$ cat src/rtl/mem_ctrl.sv
// mem_ctrl: byte RAM arbiter; MEM byte accesses win, IF word fetches run as four byte reads
module mem_ctrl #(
    parameter int ADDR_W = 17
) (
    input  logic              clk,
    input  logic              rst,
    input  logic              mem_req,
    input  logic              mem_r_w,
    input  logic [31:0]       mem_req_addr,
    input  logic [7:0]        mem_req_data,
    output logic [7:0]        memctrl_data,
    input  logic              if_req,
    input  logic [31:0]       if_addr,
    input  logic              if_flush,
    output logic              if_done,
    output logic [31:0]       if_inst,
    input  logic [7:0]        ram_din,
    output logic [7:0]        ram_dout,
    output logic [ADDR_W-1:0] ram_a,
    output logic              ram_wr
);
    typedef enum logic [2:0] {S0, S1, S2, S3, S4, IDLE} state_t;
    state_t      state_q;
    logic [31:0] base_q;
    logic [7:0]  b0_q, b1_q, b2_q;
    logic        if_done_q;
    logic [31:0] if_inst_q;
    logic [31:0] fetch_addr;
    logic        issue;
    logic        unused_addr;
    // S0..S3 are encoded 0..3, so the low state bits are the byte offset being issued
    assign issue        = state_q inside {S0, S1, S2, S3};
    assign fetch_addr   = base_q + {30'd0, state_q[1:0]};
    assign memctrl_data = ram_din;
    assign if_done      = if_done_q;
    assign if_inst      = if_inst_q;
    assign unused_addr  = ^{mem_req_addr[31:ADDR_W], fetch_addr[31:ADDR_W]};
    // RAM port mux: reset blanks the port, MEM always wins, otherwise the fetch byte
    always_comb begin
        ram_a    = rst ? '0 : mem_req ? mem_req_addr[ADDR_W-1:0] : issue ? fetch_addr[ADDR_W-1:0] : '0;
        ram_wr   = !rst && mem_req && mem_r_w;
        ram_dout = (!rst && mem_req) ? mem_req_data : 8'd0;
    end
    // Fetch sequencer: each state captures the byte issued one cycle earlier
    always_ff @(posedge clk) begin
        if (rst) begin
            state_q   <= IDLE;
            base_q    <= '0;
            b0_q      <= '0;
            b1_q      <= '0;
            b2_q      <= '0;
            if_done_q <= 1'b0;
            if_inst_q <= '0;
        end else begin
            if_done_q <= 1'b0;
            if (state_q == IDLE) begin
                if (if_req && !if_flush) begin
                    base_q  <= if_addr;
                    state_q <= S0;
                end
            end else if (if_flush || !if_req) begin
                state_q <= IDLE;
            end else if (mem_req && state_q != S4) begin
                state_q <= S0;
            end else begin
                case (state_q)
                    S0: state_q <= S1;
                    S1: begin b0_q <= ram_din; state_q <= S2; end
                    S2: begin b1_q <= ram_din; state_q <= S3; end
                    S3: begin b2_q <= ram_din; state_q <= S4; end
                    default: begin
                        if_inst_q <= {ram_din, b2_q, b1_q, b0_q};
                        if_done_q <= 1'b1;
                        state_q   <= IDLE;
                    end
                endcase
            end
        end
    end
endmodule

$ cat config.mk
export PLATFORM = asap7
export DESIGN_NAME = mem_ctrl
export DESIGN_NICKNAME = d
export VERILOG_FILES = /design/src/rtl/mem_ctrl.sv
export SDC_FILE = /design/constraint.sdc
export NUM_CORES = 1
export LEC_CHECK = 0
export BUFFER_PORTS_ARGS = -buffer_cell BUFx2_ASAP7_75t_R
export CELL_PAD_IN_SITES_DETAIL_PLACEMENT = 0
export CELL_PAD_IN_SITES_GLOBAL_PLACEMENT = 1
export CORE_ASPECT_RATIO = 1.4
export CORE_UTILIZATION = 39
export CORNER = BC
export CTS_BUF_LIST = BUFx8_ASAP7_75t_R
export DETAILED_ROUTE_END_ITERATION = 10
export GPL_ROUTABILITY_DRIVEN = 0
export MAX_ROUTING_LAYER = M5
export PLACE_DENSITY_LB_ADDON = 0.1
export SKIP_LAST_GASP = 1
export SYNTH_ARGS = -nofsm -noshare
export SYNTH_HDL_FRONTEND = slang
export SYNTH_SLANG_ARGS = --single-unit
$ cat constraint.sdc
# times in ps, capacitances in fF
create_clock -name clk -period 345 [get_ports clk]
set_input_delay 34.5 -clock clk [delete_from_list [all_inputs] [get_ports clk]]
set_output_delay 34.5 -clock clk [all_outputs]
set_load 2 [all_outputs]
# Word level (Yosys, flattened, before mapping)
# Index checks and enable logic that the tools add are counted.
# op_classes
add_sub_neg	1
n_eq_ne	6
mux	10
n_bitwise	4
n_reduce_logical	17
# op_table
cell	n
17-bit 2-to-1 mux	3
17-bit by 2-bit adder with 17-bit output	1
4-bit AND reduction	4
3-bit 2-to-1 mux	4
3-bit case mux with 4 select lines	1
8-bit 2-to-1 mux	1
4-bit OR reduction	2
3-bit by 2-bit equality test with 1-bit output, second input constant	2
1-bit logical AND	4
1-bit NOT	4
4-bit nonzero test	1
3-bit by 1-bit equality test with 1-bit output, second input constant	1
3-bit equality test, second input constant	1
1-bit zero test	3
3-bit zero test	1
3-bit != test, second input constant	1
2-bit by 1-bit != test with 1-bit output, second input constant	1
2-bit AND reduction	1
1-bit logical OR	1
1-bit 2-to-1 mux	1
# word_totals
reg_bits	77
input_bits	86
out_inout_bits	67
word_cells	45

# Depth between registers and ports, before layout
# Gate-level depths: netlist (run 1).
# depth
ltp_word	5
ltp_mapped	9
mapped_depth_nobuf	7

# Worst setup path before layout (run 1)
# Ideal clock, no wire load.
# synth_path
kind	reg2out
startpoint	register state_q[0]
endpoint	output ram_a[16]
arrival_time_ps	248.5
slack_ps	62.0
stages_incl_launch_ff	10
n_path_buf	2
path_cell_list	DFFHQNx1 -> BUFx2 -> OR2x2 -> FAx1 -> INVx1 -> OR5x1 -> BUFx3 -> OR5x1 -> XOR2x2 -> AO32x1
# synth_via
elab_chain_cells	5
# synth_rtl
item	line	rtl
start, declared	23	state_t state_q;
start signal, assigned	47	state_q <= IDLE;
start signal, assigned	59	state_q <= S0;
start signal, assigned	62	state_q <= IDLE;
parallel branches: the longest is 2 deep, another holds 17-bit by 2-bit adder with 17-bit output	-	
17-bit 2-to-1 mux (*) (3 in a row)	40	ram_a = rst ? '0 : mem_req ? mem_req_addr[ADDR_W-1:0] : issue ? fetch_addr[ADDR_W-1:0] : '0;
end, declared	19	output logic [ADDR_W-1:0] ram_a,
# Mark *: on every way between the ends.

# Worst setup path after layout (run 1)
# layout_path
startpoint	register base_q[0]
endpoint	output ram_a[14]
# layout_via
elab_chain_cells	4
# layout_rtl
item	line	rtl
start, declared	24	logic [31:0] base_q;
start signal, assigned	58	base_q <= if_addr;
17-bit by 2-bit adder with 17-bit output	33	assign fetch_addr = base_q + {30'd0, state_q[1:0]};
17-bit 2-to-1 mux (3 in a row)	40	
# No other way between the ends.

==> results.txt, run 1 <==
Status: completed
Grt ovf: 0
Sw Pwr: 185.6 µW
Vias per cell: 6.549
First-pass GRT wire length: 1787 µm
CTS Root Cell: BUFx8
Mapped Nets: 471
Total CTS buffers: 9
Max-cap violations: 0
Starting DRT DRC Count: 127
Worst-path clk slew: 13 ps
Final setup violation count: 0
FF-to-FF End: if_inst[20]
Via count: 3818
Total GRT Usage: 9.979%
Seq pwr share: 50.7%
H-tree levels: 3
Buf/Inv on CP: 2
Post-route ant nets: 0
XOR/XNOR share of the synthesized area: 1.905%
Setup CP Type: reg2out
Crit path largest cell delay: 52 ps
Post-synth ARST share: 0%
Post-Layout Cell Count: 583
F_max: 2.973 GHz
Number of global-route vias before repair: 3692
Comb pwr share: 11.2%
Placed cell area: 59.68 µm²
Die W: 11.62 µm
Switch share: 26.23%
Final Max Tran Viols: 0
CP arrival: 302 ps
Buffers on Ports: 122
Slew headroom: 57.05%
DR DRC count: 0
Nets: 567
# IOs: 153
Diodes inserted: 0
# hold bufs at CTS: 0
Cell variety after synth: 21
Synth Instances: 384
Share of post-route cells with drive strength above 1: 48.66%
RSZ-0062 raised after global routing: false
Detailed Route WL: 1130 µm
Hold crit path type: in2reg
Hold Startpoint: if_req
Kind of start point of the critical path: flop
Slowest stage cell, crit path: OR5x1
Final instance area: 62.08 µm²
Initial core utilization: 39.95%
Final Hold Vio Count: 0
Reg2reg setup slack: 122 ps
Clk buf depth: 2
Combinational family with the most area after synthesis: compound AO/OA/AOI/OAI gates
Area of the core: 126.5 µm²
Rows: 49
Most frequent cells in the layout: BUFx2 (122), NAND2x1 (78), DFFHQNx1 (76)
Synthesis Warnings: 1
DP Cell Count: 567
Commonest non-fill, non-tap cell in the layout: BUFx2
Leakage: 40.08 nW
Seq cells post-synth: 77
Layout area overhead: 22.89%
Die H: 15.47 µm
Compound-Gate Fraction of Synth Area: 21.88%
Worst Skew: 2.369 ps
Adder-cell share of the synthesized area: 0.4040%
Synth Flop Type: DFFHQNx1
Tcrit/Tclk final: 97.49%
Crit path cell chain: OR2x2 -> FAx1 -> INVx1 -> OR5x1 -> OR5x1 -> XOR2x2 -> AO32x1 -> BUFx2
CTS tree: done
Die Area: 179.7 µm²
Worst Hold End: state_q[1]
R2R Path Start: state_q[1]
Worst EP required: 311 ps
Max IR drop VDD: 3.232 mV
Largest net degree at the start of global routing: 91
Post-Syn Area: 50.52 µm²
Critical path capture point type: primary output
Pwr per Cell Area: 11400 nW/µm²
Hold depth: 2
Synthesized-area fraction occupied by and/or/nand/nor cells: 21.79%
Clock share of power: 38.0%
Setup crit start: base_q[0]
Min Tclk post-route: 336.3 ps
Post-DP HPWL: 806.3 µm
Sequential share of the synthesized area: 44.44%
Pre-Repair DR Iteration Count: 4
Worst-Skew Late Latency: 41 ps
Syn Area/Cell: 0.1316 µm²
CP most frequent cell: OR5x1
Crit-path max FO: 7
Delay-heaviest family, CP: simple AND/OR/NAND/NOR gates
Power Internal: 521.9 µW
Setup TNS: 0 ps
Total setup buffers inserted after CTS: 0
Clock Sinks: 77
R2R depth: 6
WL per Instance: 1.938 µm
Slew @ Worst Pin: 137.4 ps
## state kept, by name, indices dropped and copies added (netlist names)
name / cells
if_inst: 32
b1_q: 8
if_done: 1
base_q: 17
state_q: 3
b0_q: 8
b2_q: 8
## worst max path at each step
stage                      to  cells after the start
floorplan           ram_a[16]                      9
global placement    ram_a[14]                      7
finish              ram_a[14]                      8
detailed placement  ram_a[14]                      7
global route        ram_a[16]                      8
CTS                 ram_a[14]                      7
## power groups by stage
stage	Combinational (mW)	Sequential, mW	Clock, mW
2_1_floorplan	0.0553	0.367	0
3_3_place_gp	0.0795	0.370	0
3_5_place_dp	0.0796	0.370	0
4_1_cts	0.0801	0.359	0.272
5_1_grt	0.0837	0.359	0.282
6_report	0.0795	0.359	0.269
## layer usage
layer | up-vias | GRT usage [%] | wire (µm)
M7 | - | - | 0
M1 | 1514 | - | -
M2 | 2017 | 17.08 | 454
M6 | 0 | - | 0
M3 | 215 | 14.79 | 523
M4 | 72 | 2.008 | 75
M5 | 0 | 3.696 | 77
## through the flow
stage	util (%)	setup WS, ps	hold WS (ps)	power, mW
2_1_floorplan	-	61.98	34.05	0.4223
3_3_place_gp	47.19	51.90	49.39	0.4497
3_5_place_dp	47.19	50.66	49.55	0.4497
4_1_cts	49.08	6.322	5.710	0.7118
5_1_grt	49.09	0.05745	7.392	0.7251
6_report	49.09	8.658	8.590	0.7076
## cell type report
class | count | area [µm²]
fill | 698 | 64.37
clock buffer | 9 | 1.575
tap | 98 | 2.858
clock inverter | 7 | 0.8165
sequential | 77 | 22.47
timing repair buffer | 127 | 9.390
multi-input combinational | 225 | 23.23
inverter | 40 | 1.750
## synth_stat cells, types with 3 or more instances
master,number,share of area [%]
DFFHQNx1,77,44
OA211x2,73,17
XOR2x2,5,1.6
NAND2x1,78,14
OR5x1,3,0.69
OR2x2,12,2.1
OR4x1,10,2.0
INVx1,40,3.5
AND3x1,12,2.1
AO32x1,17,3.9
OR3x1,4,0.69
BUFx2,40,5.8
## kinds of logic (layout without fill, tap and decap cells)
logic type | count (synthesis) | in the layout
adders and majority gates | 1 | 1
DFF | 77 | 77
buffers and inverters | 82 | 183
xor gates and xnor gates | 6 | 6
AOI/OAI and AO/OA | 95 | 95
and+or+nand+nor | 123 | 123
## what timing repair did
item / CTS / global route
endpoints found under the hold margin: 0 / 0
gates resized for setup: 0 / 1
setup endpoints to repair: 0 / 2
Power figures use the tool's default switching activity.
==> inputs of run 2 (changes only) <==
==> config.mk (replaced) <==
export PLATFORM = asap7
export DESIGN_NAME = mem_ctrl
export DESIGN_NICKNAME = d
export VERILOG_FILES = /design/src/rtl/mem_ctrl.sv
export SDC_FILE = /design/constraint.sdc
export NUM_CORES = 1
export LEC_CHECK = 0
export BUFFER_PORTS_ARGS = -buffer_cell BUFx2_ASAP7_75t_R
export CORE_ASPECT_RATIO = 1.4
export CORE_UTILIZATION = 50
export CORNER = BC
export CTS_BUF_LIST = BUFx8_ASAP7_75t_R
export DETAILED_ROUTE_END_ITERATION = 10
export GPL_ROUTABILITY_DRIVEN = 0
export MAX_ROUTING_LAYER = M5
export PLACE_DENSITY = 0.81
export SKIP_LAST_GASP = 1
export SYNTH_ARGS = -nofsm -noshare
export SYNTH_HDL_FRONTEND = slang
export SYNTH_SLANG_ARGS = --single-unit
==> run 2 against run 1 <==
- wire length shrank 5.5%
- clock power shrank 4%
- cell area shrank 1.4%
- global-route usage grew 1.7 points
- non-clock buffer count shrank 2
==> results.txt, run 2 (synthesized netlist as in run 1, its figures left out) <==
Seq pwr share: 51.6% (+0.9 points)
F_max: 3.001 GHz (+0.95%)
Final setup violation count: 0 (unchanged)
Tot Pwr: 696.2 µW (-1.6%)
Rows: 43 (-12%)
Via count: 3827 (+0.24%)
# hold bufs at CTS: 0 (unchanged)
Min Tclk post-route: 333.2 ps (-3.152 ps)
Pre-Repair DR Iteration Count: 4 (unchanged)
Most frequent cells in the layout: BUFx2 (122), NAND2x1 (78), DFFHQNx1 (76)
Setup CP Type: reg2out
Worst Hold End: state_q[1]
CP arrival: 299 ps (-3 ps)
Tcrit/Tclk final: 96.58% (-0.91 points)
Commonest non-fill, non-tap cell in the layout: BUFx2
Worst-path clk slew: 12 ps (about the same)
DP Cell Count: 553 (-2.5%)
Max reg flops: 32 (unchanged)
Die Area: 145.8 µm² (-19%)
Max-cap violations: 0 (unchanged)
Number of global-route vias before repair: 3617 (-2.0%)
Slack of the critical path: 11.81 ps (+3.152 ps)
Grt ovf: 0 (unchanged)
Final instance area: 61.21 µm² (-1.4%)
Setup TNS: 0 ps (unchanged)
R2R depth: 5 (-1)
RSZ-0062 raised after global routing: false
Nets: 565 (-0.35%)
Total GRT Usage: 11.66% (+1.7 points)
Fillcell total: 543 (-22%)
Clk buf depth: 2 (unchanged)
H-tree levels: 3 (unchanged)
Sw Pwr: 176.8 µW (-4.7%)
Hold Startpoint: if_req
Starting DRT DRC Count: 161 (+27%)
Leakage: 39.75 nW (-0.82%)
Status: completed
Comb pwr share: 11.4% (+0.2 points)
Final Max Tran Viols: 0 (unchanged)
Initial core utilization: 51.65% (+12 points)
First-pass GRT wire length: 1701 µm (-4.8%)
Pwr per Cell Area: 11370 nW/µm² (-0.21%)
Post-Layout Cell Count: 569 (-2.4%)
WL per Instance: 1.877 µm (-3.2%)
Clock share of power: 37.0% (-1.0 points)
Largest net degree at the start of global routing: 90 (-1.1%)
Clock Sinks: 77 (unchanged)
Hold depth: 2 (unchanged)
Placed cell area: 59.09 µm² (-0.98%)
CTS resizes: 0 (unchanged)
Hold WS: 7.212 ps (-1.379 ps)
Kind of start point of the critical path: flop
Die H: 13.89 µm (-10%)
Post-route ant nets: 0 (unchanged)
Max IR drop VDD: 3.661 mV (+13%)
Critical path capture point type: primary output
FF-to-FF End: if_inst[6]
CTS Root Cell: BUFx8
# IOs: 153 (unchanged)
Reg2reg setup slack: 102 ps (-21 ps)
Post-Place Setup Slack: 52.40 ps (+1.742 ps)
Detailed Route WL: 1068 µm (-5.5%)
Diodes inserted: 0 (unchanged)
Total setup buffers inserted after CTS: 0 (unchanged)
Worst Skew: 3.502 ps (+1.133 ps)
Worst EP required: 311 ps (about the same)
Share of post-route cells with drive strength above 1: 48.65% (about the same)
DR DRC count: 0 (unchanged)
R2R Path Start: state_q[1]
Final Hold Vio Count: 0 (unchanged)
Area of the core: 97.80 µm² (-23%)
Die W: 10.50 µm (-9.7%)
CTS tree: done
Vias per cell: 6.726 (+2.7%)
Crit-path max FO: 7 (unchanged)
Slew headroom: 38.77% (-18 points)
Post-DP HPWL: 768.9 µm (-4.6%)
Power Internal: 519.3 µW (-0.50%)
Buffers on Ports: 122 (unchanged)
Slew @ Worst Pin: 195.9 ps (+58.49 ps)
Layout area overhead: 21.15%
Total CTS buffers: 9 (unchanged)
Switch share: 25.40% (-0.84 points)
Final core utilization: 62.58% (+13 points)
Hold crit path type: in2reg
Worst-Skew Late Latency: 41 ps (about the same)
run 2: layer usage:
metal	up-vias	global-route usage, %	wire length (µm)
M1	1510	-	-
M2	1996	20.03	403
M3	255	16.95	492
M4	66	2.747	106
M5	0	4.241	65
M6	0	-	0
M7	-	-	0
run 2: worst max path at each step:
stage                    start        end  slack (ps)
floorplan           state_q[0]  ram_a[16]          62
detailed placement  state_q[1]  ram_a[16]          52
global placement    state_q[1]  ram_a[16]          55
global route         base_q[0]  ram_a[16]           2
CTS                 state_q[1]  ram_a[16]           8
finish               base_q[0]  ram_a[16]          12
run 2: layout make-up:
cell class / count / area (µm²) / share of cell area [%]
Multi-Input combinational cell: 225 / 23.24 / 37.97
Sequential cell: 77 / 22.47 / 36.71
Timing Repair Buffer: 125 / 9.156 / 14.96
Tap cell: 86 / 2.508 / 4.097
Inverter: 40 / 1.750 / 2.859
Clock buffer: 9 / 1.575 / 2.573
Clock inverter: 7 / 0.5103 / 0.8337
run 2: worst max-delay path, cell delays in order, from the launching register on:
cell and delay (ps):
DFFHQNx1 44, OR2x2 22, FAx1 21, INVx1 21, OR5x2 50, OR5x1 39
XOR2x2 26, AO32x1 17, BUFx2 16
run 2: power by group through the flow:
stage	Sequential, mW	Combinational [mW]	Clock (mW)
after floorplan	0.367	0.0553	0
after global placement	0.370	0.0786	0
after detailed placement	0.370	0.0793	0
after CTS	0.360	0.0797	0.259
after global routing	0.360	0.0832	0.270
final	0.359	0.0795	0.257
==> inputs of run 3 (changes only) <==
--- a/config.mk
+++ b/config.mk
@@ -7,6 +7,7 @@
 export LEC_CHECK = 0
 export BUFFER_PORTS_ARGS = -buffer_cell BUFx2_ASAP7_75t_R
 export CORE_ASPECT_RATIO = 1.4
+export CORE_MARGIN = 3
 export CORE_UTILIZATION = 50
 export CORNER = BC
 export CTS_BUF_LIST = BUFx8_ASAP7_75t_R
@@ -14,6 +15,7 @@
 export GPL_ROUTABILITY_DRIVEN = 0
 export MAX_ROUTING_LAYER = M5
 export PLACE_DENSITY = 0.81
+export REMOVE_ABC_BUFFERS = 1
 export SKIP_LAST_GASP = 1
 export SYNTH_ARGS = -nofsm -noshare
 export SYNTH_HDL_FRONTEND = slang
==> run 3 against run 2 <==
- power grew 2.2%
- critical path depth unchanged
- register-to-register slack is essentially flat
- count of clock-buffer cells in the layout grew 2
- non-clock buffer count is 1 higher
- critical path type unchanged
- largest cell class unchanged
- global-route usage decreased by 4.3 points
- cell count stayed put
- clock skew down 1.0 ps
- combinational power grew 0.5%
- wire length is 19% higher
- die area increased by 78%
==> results.txt, run 3 (synthesized netlist as in run 1, its figures left out) <==
Status: completed
Seq pwr share: 50.6% (-1.0 points)
Post-route ant nets: 0 (unchanged)
Final Hold Vio Count: 0 (unchanged)
F_max: 2.997 GHz (-0.14%)
Via count: 3788 (-1.0%)
DP Cell Count: 553 (unchanged)
First-pass GRT wire length: 1881 µm (+11%)
# hold bufs at CTS: 0 (unchanged)
Vias per cell: 6.657 (-1.0%)
Initial core utilization: 51.65% (unchanged)
Clk buf depth: 2 (unchanged)
Most frequent cells in the layout: BUFx2 (122), NAND2x1 (78), DFFHQNx1 (77)
Setup CP Type: reg2out
Switch share: 23.91% (-1.5 points)
Clock share of power: 38.2% (+1.2 points)
# IOs: 153 (unchanged)
H-tree levels: 3 (unchanged)
Pwr per Cell Area: 11570 nW/µm² (+1.7%)
Detailed Route WL: 1266 µm (+19%)
Max-cap violations: 0 (unchanged)
Die H: 17.89 µm (+29%)
Worst-path clk slew: 12 ps (about the same)
Power Internal: 541.2 µW (+4.2%)
Final Max Tran Viols: 0 (unchanged)
Area of the core: 97.80 µm² (unchanged)
Final setup violation count: 0 (unchanged)
R2R depth: 5 (unchanged)
WL per Instance: 2.225 µm (+19%)
Fillcell total: 507 (-6.6%)
Leakage: 40.08 nW (+0.83%)
Nets: 566 (+0.18%)
Starting DRT DRC Count: 127 (-21%)
CP arrival: 299 ps (about the same)
Max IR drop VDD: 4.548 mV (+24%)
Slew @ Worst Pin: 180.3 ps (-15.60 ps)
Total CTS buffers: 9 (unchanged)
DR DRC count: 0 (unchanged)
Worst Skew: 2.491 ps (-1.010 ps)
RSZ-0062 raised after global routing: false
Commonest non-fill, non-tap cell in the layout: BUFx2
CTS tree: done
Tot Pwr: 711.3 µW (+2.2%)
Comb pwr share: 11.2% (-0.2 points)
Diodes inserted: 0 (unchanged)
Worst-Skew Late Latency: 41 ps (about the same)
Number of global-route vias before repair: 3529 (-2.4%)
Final instance area: 61.47 µm² (+0.43%)
Die W: 14.50 µm (+38%)
Max reg flops: 32 (unchanged)
Min Tclk post-route: 333.6 ps (+0.4563 ps)
Kind of start point of the critical path: flop
Slew headroom: 43.65% (+4.9 points)
Sw Pwr: 170.1 µW (-3.8%)
Clock Sinks: 77 (unchanged)
Placed cell area: 59.15 µm² (about the same)
Pre-Repair DR Iteration Count: 5 (+1)
Share of post-route cells with drive strength above 1: 48.45% (-0.21 points)
Hold crit path type: in2reg
Rows: 43 (unchanged)
Grt ovf: 0 (unchanged)
Post-DP HPWL: 972.5 µm (+26%)
Hold depth: 2 (unchanged)
CTS Root Cell: BUFx8
Tcrit/Tclk final: 96.71% (+0.13 points)
Die Area: 259.4 µm² (+78%)
Worst EP required: 311 ps (about the same)
Crit-path max FO: 7 (unchanged)
Layout area overhead: 21.67%
Setup TNS: 0 ps (unchanged)
Critical path capture point type: primary output
Post-Layout Cell Count: 569 (unchanged)
Total GRT Usage: 7.389% (-4.3 points)
Buffers on Ports: 122 (unchanged)
Largest net degree at the start of global routing: 91 (+1.1%)
[run 3: power groups by stage]
stage | Combinational, mW | Sequential [mW] | Clock (mW)
final | 0.0799 | 0.360 | 0.272
after global routing | 0.0842 | 0.360 | 0.284
after CTS | 0.0803 | 0.360 | 0.274
after detailed placement | 0.0800 | 0.370 | 0
after global placement | 0.0790 | 0.370 | 0
after floorplan | 0.0456 | 0.369 | 0
[run 3: per-layer routing]
metal / global-route usage [%] / wire [µm]
M7: - / 0
M6: - / 0
M5: 2.165 / 73
M4: 6.027 / 241
M3: 10.18 / 539
M2: 9.857 / 412
[run 3: final timing paths]
check / startpoint / end / slack [ps]
worst max-delay path: base_q[0] / ram_a[14] / 11
worst min-delay path: if_req / state_q[1] / 7
worst max register to register: state_q[1] / if_inst[21] / 101
worst min register to register: if_inst[20] / if_inst[20] / 52
[run 3: metrics by stage]
| stage | utilization [%] | hold WS, ps | setup slack [ps] |
|---|---|---|---|
| after detailed placement | 60.48 | 49.73 | 51.88 |
| after global placement | 60.48 | 49.45 | 54.65 |
| final | 62.85 | 6.998 | 11.35 |
| after floorplan | - | 34.05 | 58.59 |
| after CTS | 62.75 | 6.191 | 6.808 |
| after global routing | 62.85 | 5.700 | 1.566 |
[run 3: final cells by class]
class / instances / area (µm²) / area share [%]
Clock inverter: 4 / 0.2916 / 0.4744
Multi-Input combinational cell: 225 / 23.24 / 37.81
Timing Repair Buffer: 126 / 9.302 / 15.13
Clock buffer: 11 / 1.925 / 3.131
Inverter: 40 / 1.750 / 2.846
Sequential cell: 77 / 22.45 / 36.53
Tap cell: 86 / 2.508 / 4.080
[run 3: critical path, cell delays in order, from the launching register on]
cell and delay, ps:
DFFHQNx1 44, OR2x2 23, FAx1 21, INVx1 20, OR5x2 50, OR5x1 39
XOR2x2 27, AO32x1 17, BUFx2 16
[run 3: timing repair]
| item | 4_1_cts | 5_1_grt |
|---|---|---|
| gates resized for setup | 0 | 1 |
| setup buffers | 0 | 1 |
| setup endpoints to repair | 0 | 2 |
